<file path="config.mk">
export PLATFORM = ihp-sg13g2
export DESIGN_NAME = point_loader
export DESIGN_NICKNAME = d
export VERILOG_FILES = /design/src/rtl/point_loader.sv
export SDC_FILE = /design/constraint.sdc
export NUM_CORES = 2
export LEC_CHECK = 0
export BUFFER_PORTS_ARGS = -buffer_cell sg13g2_buf_2
export CORE_AREA = 18 18 570 573
export DETAILED_ROUTE_END_ITERATION = 7
export DIE_AREA = 0 0 588 591
export GPL_TIMING_DRIVEN = 0
export PLACE_DENSITY = 0.53
export SKIP_LAST_GASP = 1
export SLEW_MARGIN = 10
export SYNTH_ARGS = -nofsm -noshare
export SYNTH_HDL_FRONTEND = slang
export SYNTH_SLANG_ARGS = --single-unit
</file>
<file path="constraint.sdc">
create_clock -name clk -period 24.8 [get_ports clk]
set_clock_uncertainty 0.2 [all_clocks]
set_input_delay 0 -clock clk [delete_from_list [all_inputs] [get_ports clk]]
set_output_delay 0 -clock clk [all_outputs]
set_load 0.05 [all_outputs]
</file>
<file path="src/rtl/point_loader.sv">
// point_loader: input-side writer for the point LUT register file.
//   Collects scalar M, then x, then y as NUM_WORDS stream words each (MSB word first),
//   issues a one-cycle X/Y LUT write, and holds M for the scalar-multiplication controller.
// Ports:
//   clk, rst                   clock and asynchronous active-high reset
//   i_in_valid/i_in_data       input word stream; o_in_ready is registered
//   X_in_data/Y_in_data        assembled x/y to the LUT write ports, X_we/Y_we 1-cycle pulse
//   o_scalar/o_scalar_valid    assembled M, valid from COMMIT until i_ack
//   o_range_err                x>=p or y>=p (p = 2^255-19), meaningful with o_scalar_valid
//   i_ack                      controller finished with the point; re-arms the loader in HOLD
module point_loader #(
  parameter int WORD_W    = 64,
  parameter int NUM_WORDS = 4,
  parameter int FIELD_W   = 255
) (
  input  logic               clk,
  input  logic               rst,
  input  logic               i_in_valid,
  input  logic [WORD_W-1:0]  i_in_data,
  output logic               o_in_ready,
  output logic [FIELD_W-1:0] X_in_data,
  output logic [FIELD_W-1:0] Y_in_data,
  output logic               X_we,
  output logic               Y_we,
  output logic [FIELD_W-1:0] o_scalar,
  output logic               o_scalar_valid,
  output logic               o_range_err,
  input  logic               i_ack
);

  localparam int SH_W  = WORD_W * NUM_WORDS;
  localparam int CNT_W = (NUM_WORDS > 1) ? $clog2(NUM_WORDS) : 1;
  localparam logic [CNT_W-1:0] CNT_LAST = CNT_W'(NUM_WORDS - 1);

  typedef enum logic [2:0] {
    LOAD_M = 3'd0,
    LOAD_X = 3'd1,
    LOAD_Y = 3'd2,
    COMMIT = 3'd3,
    HOLD   = 3'd4
  } state_t;

  state_t             state_q, state_d;
  logic [CNT_W-1:0]   cnt_q, cnt_d;
  logic [SH_W-1:0]    sh_q, sh_d;
  logic [FIELD_W-1:0] m_q, m_d;
  logic [FIELD_W-1:0] x_q, x_d;
  logic               ready_q, ready_d;
  logic [FIELD_W-1:0] x_out_q, x_out_d;
  logic [FIELD_W-1:0] y_out_q, y_out_d;
  logic [FIELD_W-1:0] scalar_q, scalar_d;
  logic               we_q, we_d;
  logic               scalar_valid_q, scalar_valid_d;
  logic               range_err_q, range_err_d;

  logic               accept;
  logic               field_done;
  logic [SH_W-1:0]    sh_shift;
  logic [FIELD_W-1:0] field;
  logic               unused_msb;

  // Field >= 2^255-19: bits [254:5] all ones and the low five bits at or
  // above p's low five bits (0x0D).
  function automatic logic ge_p(input logic [FIELD_W-1:0] f);
    return (&f[FIELD_W-1:5]) && (f[4:0] >= 5'h0D);
  endfunction

  assign accept     = i_in_valid && ready_q;
  assign field_done = accept && (cnt_q == CNT_LAST);
  assign sh_shift   = {sh_q[SH_W-WORD_W-1:0], i_in_data};
  // The top assembled bit is dropped without flagging anything.
  assign field      = sh_shift[FIELD_W-1:0];
  assign unused_msb = sh_shift[SH_W-1];

  always_comb begin
    state_d        = state_q;
    cnt_d          = cnt_q;
    sh_d           = sh_q;
    m_d            = m_q;
    x_d            = x_q;
    ready_d        = ready_q;
    x_out_d        = x_out_q;
    y_out_d        = y_out_q;
    scalar_d       = scalar_q;
    we_d           = 1'b0;
    scalar_valid_d = scalar_valid_q;
    range_err_d    = range_err_q;

    if (accept) begin
      sh_d  = sh_shift;
      cnt_d = cnt_q + 1'b1;  // wraps to 0 on field completion
    end

    unique case (state_q)
      LOAD_M: begin
        ready_d = 1'b1;
        if (field_done) begin
          m_d     = field;
          state_d = LOAD_X;
        end
      end
      LOAD_X: begin
        ready_d = 1'b1;
        if (field_done) begin
          x_d     = field;
          state_d = LOAD_Y;
        end
      end
      LOAD_Y: begin
        ready_d = 1'b1;
        if (field_done) begin
          // Outputs are registered, so everything the COMMIT cycle shows is
          // loaded on the edge that accepts the last y word.
          ready_d        = 1'b0;
          state_d        = COMMIT;
          x_out_d        = x_q;
          y_out_d        = field;
          scalar_d       = m_q;
          we_d           = 1'b1;
          scalar_valid_d = 1'b1;
          range_err_d    = ge_p(x_q) || ge_p(field);
        end
      end
      COMMIT: begin
        // i_ack is deliberately not looked at here.
        ready_d = 1'b0;
        state_d = HOLD;
      end
      HOLD: begin
        ready_d = 1'b0;
        if (i_ack) begin
          state_d        = LOAD_M;
          cnt_d          = '0;
          scalar_valid_d = 1'b0;
          ready_d        = 1'b1;
        end
      end
      default: begin
        state_d = LOAD_M;
        cnt_d   = '0;
        ready_d = 1'b0;
      end
    endcase
  end

  always_ff @(posedge clk or posedge rst) begin
    if (rst) begin
      state_q        <= LOAD_M;
      cnt_q          <= '0;
      sh_q           <= '0;
      m_q            <= '0;
      x_q            <= '0;
      ready_q        <= 1'b0;
      x_out_q        <= '0;
      y_out_q        <= '0;
      scalar_q       <= '0;
      we_q           <= 1'b0;
      scalar_valid_q <= 1'b0;
      range_err_q    <= 1'b0;
    end else begin
      state_q        <= state_d;
      cnt_q          <= cnt_d;
      sh_q           <= sh_d;
      m_q            <= m_d;
      x_q            <= x_d;
      ready_q        <= ready_d;
      x_out_q        <= x_out_d;
      y_out_q        <= y_out_d;
      scalar_q       <= scalar_d;
      we_q           <= we_d;
      scalar_valid_q <= scalar_valid_d;
      range_err_q    <= range_err_d;
    end
  end

  assign o_in_ready     = ready_q;
  assign X_in_data      = x_out_q;
  assign Y_in_data      = y_out_q;
  assign X_we           = we_q;
  assign Y_we           = we_q;
  assign o_scalar       = scalar_q;
  assign o_scalar_valid = scalar_valid_q;
  assign o_range_err    = range_err_q;

endmodule

</file>
# Word level (Yosys, flattened, before mapping)
# Cells that the tools add are included.
[op_classes]
n_addsub = 1
magnitude_cmp = 2
eq_ne = 9
n_mux = 16
n_reduce_logical = 16
[ops]
columns = ["op", "n"]
rows = [
  ["$reduce_and A250 Y1", 2],
  ["$pmux W3 S5", 1],
  ["$mux W3", 4],
  ["$ge A5 B4 Y1 const B", 2],
  ["$ne A2 B2 Y1 const B", 4],
  ["$eq A3 B2 Y1 const B", 2],
  ["$mux W1", 6],
  ["$reduce_and A2 Y1", 3],
  ["$logic_and A1 B1 Y1", 4],
  ["$mux W2", 2],
  ["$pmux W2 S2", 1],
  ["$reduce_and A4 Y1", 1],
  ["$reduce_or A4 Y1", 1],
  ["$eq A3 B1 Y1 const B", 1],
  ["$eq A3 B3 Y1 const B", 1],
  ["$logic_not A3 Y1", 1],
  ["$pmux W1 S3", 1],
  ["$reduce_and A3 Y1", 1],
  ["$add A2 B1 Y2 const B", 1],
  ["$eq A2 B2 Y1 const B", 1],
  ["$pmux W1 S2", 1],
  ["$reduce_bool A2 Y1", 1],
  ["$reduce_or A2 Y1", 1],
  ["$logic_or A1 B1 Y1", 1],
]
[word_totals]
ff_bits = 1475
input_bits = 68
out_inout_bits = 770
word_cells = 56

# Longest topological paths before layout
[logic_depth]
depth_word = 4
mapped_depth = 9
ltp_nobuf = 6

# Worst setup path after synthesis
# OpenSTA, ideal clock, no wires.
[synth_path]
kind = "reg-to-reg"
from = "register ready_q (netlist: o_in_ready)"
to = "register x_out_q[177] (netlist: X_in_data[177])"
t_arrival_ps = 1214
t_required_ps = 24477
setup_slack_ps = 23263
stages_incl_launch_ff = 9
path_buffers = 5
synth_period_minus_slack_ps = 1537
cell_sequence = "dfrbpq_1 > nand4_1 > buf_4 > nor3_2 > buf_8 > buf_8 > buf_8 > buf_8 > mux2_1"
[synth_via]
elab_chain_cells = 3
[synth_rtl]
columns = ["element", "line_no", "text"]
rows = [
  ["start: declaration", "48", "logic ready_q, ready_d;"],
  ["start signal: assignment", "166", "ready_q <= ready_d;"],
  ["$logic_and A1 B1 Y1", "68", "assign accept = i_in_valid && ready_q;"],
  ["$logic_and A1 B1 Y1", "69", "assign field_done = accept && (cnt_q == CNT_LAST);"],
  ["$reduce_and A2 Y1 (no line)", "--", ""],
  ["end signal: assignment", "167", "x_out_q <= x_out_d;"],
  ["end: declaration", "49", "logic [FIELD_W-1:0] x_out_q, x_out_d;"],
]
# Every way passes these cells.
# A chain may end at the register's enable or synchronous reset.

# Worst setup path in the final report
[layout_path]
from = "input port i_in_data[12]"
to = "register range_err_q (netlist: o_range_err)"
[layout_via]
elab_chain_cells = 3
[layout_rtl]
columns = ["element", "line_no", "text"]
rows = [
  ["start: declaration", "19", "input logic [WORD_W-1:0] i_in_data,"],
  ["$reduce_and A250 Y1", "65", "return (&f[FIELD_W-1:5]) && (f[4:0] >= 5'h0D);"],
  ["$logic_and A1 B1 Y1", "65", ""],
  ["$logic_or A1 B1 Y1", "121", "range_err_d = ge_p(x_q) || ge_p(field);"],
  ["end signal: assignment", "172", "range_err_q <= range_err_d;"],
  ["end: declaration", "54", "logic range_err_q, range_err_d;"],
]
# Every way passes these cells.

==> flow_metrics.py <==
metrics = {
    "status": {
        "status": "complete, but fails checks",
        "failed_checks": "max-fanout violations",
    },
    "detailed_routing": {
        "vias_per_cell": 6.591,
        "antenna_left": 0,
        "wire_per_inst_um": 59.83,
        "wirelength_um": 306700,
        "first_pass_iters": 5,
        "drt_iter0_drc": 1573,
        "vias": 33780,
        "drcViolationCount": 0,
    },
    "setup_path": {
        "cp_slowest_stage_delay_ps": 560,
        "crit_chain": "dlygate4sd3_1 > dlygate4sd3_1 > buf_1 > nand4_1 > nor4_1 > nand2_1 > nor4_1 > nand3_1 > nand3_1",
        "rr_startpoint": "sh_q[111]",
        "r2r_cells": 7,
        "cp.arrival_ps": 2760,
        "r2r_slack_ps": 22200,
        "cp-end-kind": "flop",
        "path_buf_inv": 3,
        "reg2reg_to": "o_range_err",
        "crit_required_ps": 24920,
        "slowest_stage": "nor4_1",
        "crit_path_start_kind": "primary input",
        "crit_fanout": 3,
        "crit_family": "simple AND/OR/NAND/NOR gates",
        "crit_type": "in -> reg",
    },
    "cts": {
        "clk_latency_ps": 450,
        "post_cts_resize_count": 0,
        "cts_setup_buffers": 0,
        "htree_levels": 5,
        "cts.sinks": 1475,
        "clock_path_buffers": 4,
        "ctsHoldBuffers": 120,
        "cts.clk_slew.worst_paths_ps": 30,
        "cts_tree": "built",
        "root_buffer": "buf_16",
        "cts_buffers": 234,
    },
    "synth": {
        "yosysMostFrequentCell": "dfrbpq_1",
        "ys_seq_area_share_pct": 68.20,
        "synthesis.nets": 3653,
        "ys.flop_type": "dfrbpq_1",
        "synth_area_leaders": "dfrbpq_1 (68%), mux2_1 (25%), buf_1 (1.9%), buf_8 (1.8%), nand4_1 (1.3%)",
        "synth_common_cells": "dfrbpq_1 (1475), mux2_1 (1463), buf_1 (271), nand4_1 (130), buf_8 (81)",
        "yosysWarnings": 1,
        "synth_top_area_share_pct": 68.20,
        "synth_top_area_cell": "dfrbpq_1",
        "ys_ff_latch": 1475,
        "syn_inst": 3585,
        "syn-mean-instance-area_um2": 29.55,
        "synth_cell_type_count": 24,
        "syn-cell-area_mm2": 0.1059,
    },
    "floorplanning": {
        "chipWidth_um": 588,
        "initial_utilization_pct": 34.81,
        "die_y_um": 591,
        "row_count": 146,
        "coreArea_mm2": 0.3044,
        "fp.dieArea_mm2": 0.3475,
        "io_pins": 838,
        "nWellTaps": 0,
    },
    "global_routing": {
        "grt_pass1_wl_um": 402300,
        "antenna_found_initial": 4,
        "grt_pass1_vias": 37190,
        "globalRouteOverflowTotal": 0,
        "grt_start_max_net_pins": 17,
        "grt_usage_pct": 11.06,
    },
    "power_and_ir_drop": {
        "power_density_mw_per_mm2": 72.02,
        "leakagePower_nw": 12110,
        "peakVddDrop_uv": 904.9,
    },
    "final_layout": {
        "fillers": 16900,
        "drive_above_1_share_pct": 22.92,
        "antenna_cells": 0,
        "seqCellArea_mm2": 0.07226,
        "multi_input_area_mm2": 0.02879,
        "syn2layout_area_growth_pct": 21.61,
        "finalNetCount": 5188,
        "fin_util_pct": 42.33,
    },
    "sta": {
        "layout_worst_path_cycle_share_pct": 10.63,
        "timing.fmax_ghz": 0.3793,
        "tns_ps": 0,
        "hold_viol": 0,
        "slew_violations": 0,
        "relSlewSlack_pct": 68.14,
        "post-route-min-period_ps": 2636,
        "fanout_violations": 1,
        "tightestPinTransition_ps": 798.8,
        "rsz0062_at_grt": "false",
        "setup-violations-final": 0,
    },
    "worst_hold_path": {
        "hp-start": "m_q[4]",
        "min_path_cells": 2,
        "hp-class": "reg -> reg",
        "min_to": "m_q[4]",
    },
    "place": {
        "dp_hpwl_um": 235900,
        "gp_congestion": 0.5666,
        "port_buffers": 774,
    },
    "job": {
        "drv_cap": 0,
    },
}
[sequential cells by signal (all words and copies together), names as in the netlist]
name	count
Y_in_data	255
o_scalar	255
x_q	255
o_in_ready	1
m_q	255
cnt_q	2
X_we	1
o_scalar_valid	1
state_q	3
sh_q	191
o_range_err	1
X_in_data	255
[area by class of cell]
type | instances | share of cell area (%)
clock buffer | 242 | 8.520
sequential | 1475 | 56.08
inverter | 6 | 0.02676
buffer | 427 | 3.778
timing repair buffer | 1299 | 9.252
multi-input combinational | 1677 | 22.34
[layer usage]
| metal | vias up | global-route usage, % | wire length (µm) |
|---|---|---|---|
| Metal1 | 16940 | - | - |
| Metal2 | 16520 | 23.67 | 145900 |
| Metal5 | - | 0 | 0 |
| Metal3 | 321 | 20.48 | 156700 |
| Metal4 | 0 | 0.2744 | 4108 |
[worst max-delay path by stage]
| stage | to | startpoint | slack, ps | cells past startpoint |
|---|---|---|---|---|
| final | o_range_err | i_in_data[12] | 22160 | 9 |
| after global routing | o_range_err | sh_q[111] | 21820 | 7 |
| after CTS | o_range_err | sh_q[129] | 21970 | 7 |
| after detailed placement | o_range_err | i_in_data[27] | 21880 | 7 |
| after global placement | o_scalar[140] | rst | 4380 | 2 |
| after floorplan | X_in_data[0] | rst | 12030 | 1 |
[kinds of logic (layout without fill, tap and decap cells)]
| logic type | after synthesis | after routing | synth area share (%) |
|---|---|---|---|
| AOI/OAI and AO/OA | 15 | 15 | 0.1335 |
| xor gates and xnor gates | 2 | 2 | 0.02740 |
| buffers and inverters | 433 | 1974 | 4.626 |
| DFF | 1475 | 1475 | 68.20 |
| muxes | 1463 | 1463 | 25.05 |
| and+or+nand+nor | 197 | 197 | 1.956 |
[placed cells by master, fill, tap and decap left out, types with 3 or more instances in the layout]
| master | instances |
|---|---|
| a21oi_1 | 4 |
| and4_1 | 3 |
| buf_1 | 676 |
| buf_16 | 242 |
| buf_2 | 792 |
| buf_4 | 57 |
| buf_8 | 81 |
| dfrbpq_1 | 1475 |
| dlygate4sd3_1 | 120 |
| inv_1 | 5 |
| mux2_1 | 1463 |
| nand2_1 | 12 |
| nand2b_1 | 3 |
| nand3_1 | 6 |
| nand4_1 | 130 |
| nor2_1 | 6 |
| nor4_1 | 31 |
| o21ai_1 | 9 |
[metrics by stage]
stage	worst slack [ps]	power (W)	hold WS, ps	std cells	cell area, µm²
detailed placement	21880	0.007141	8.890	4764	115900
global route	21820	0.009572	16.50	5126	128800
finish	22160	0.009279	88.42	5126	128800
CTS	21970	0.009307	0.08588	5126	128800
global placement	4382	0.007354	-1.046	4359	113000
floorplan	12030	0.006397	-70.86	3585	105900
[worst min-delay path, delay by kind of cell, from the launching register on]
family / cells / cell delay (ps)
simple gates: 1 / 40
flops: 1 / 170
compound gates: 1 / 40
[report_power, final]
part / internal (W) / total, W / switching (W)
registers: 0.00452 / 0.00489 / 0.000371
logic: 0.000833 / 0.00221 / 0.00138
clock network: 0.00142 / 0.00218 / 0.000745
(Power assumes the default switching activity.)
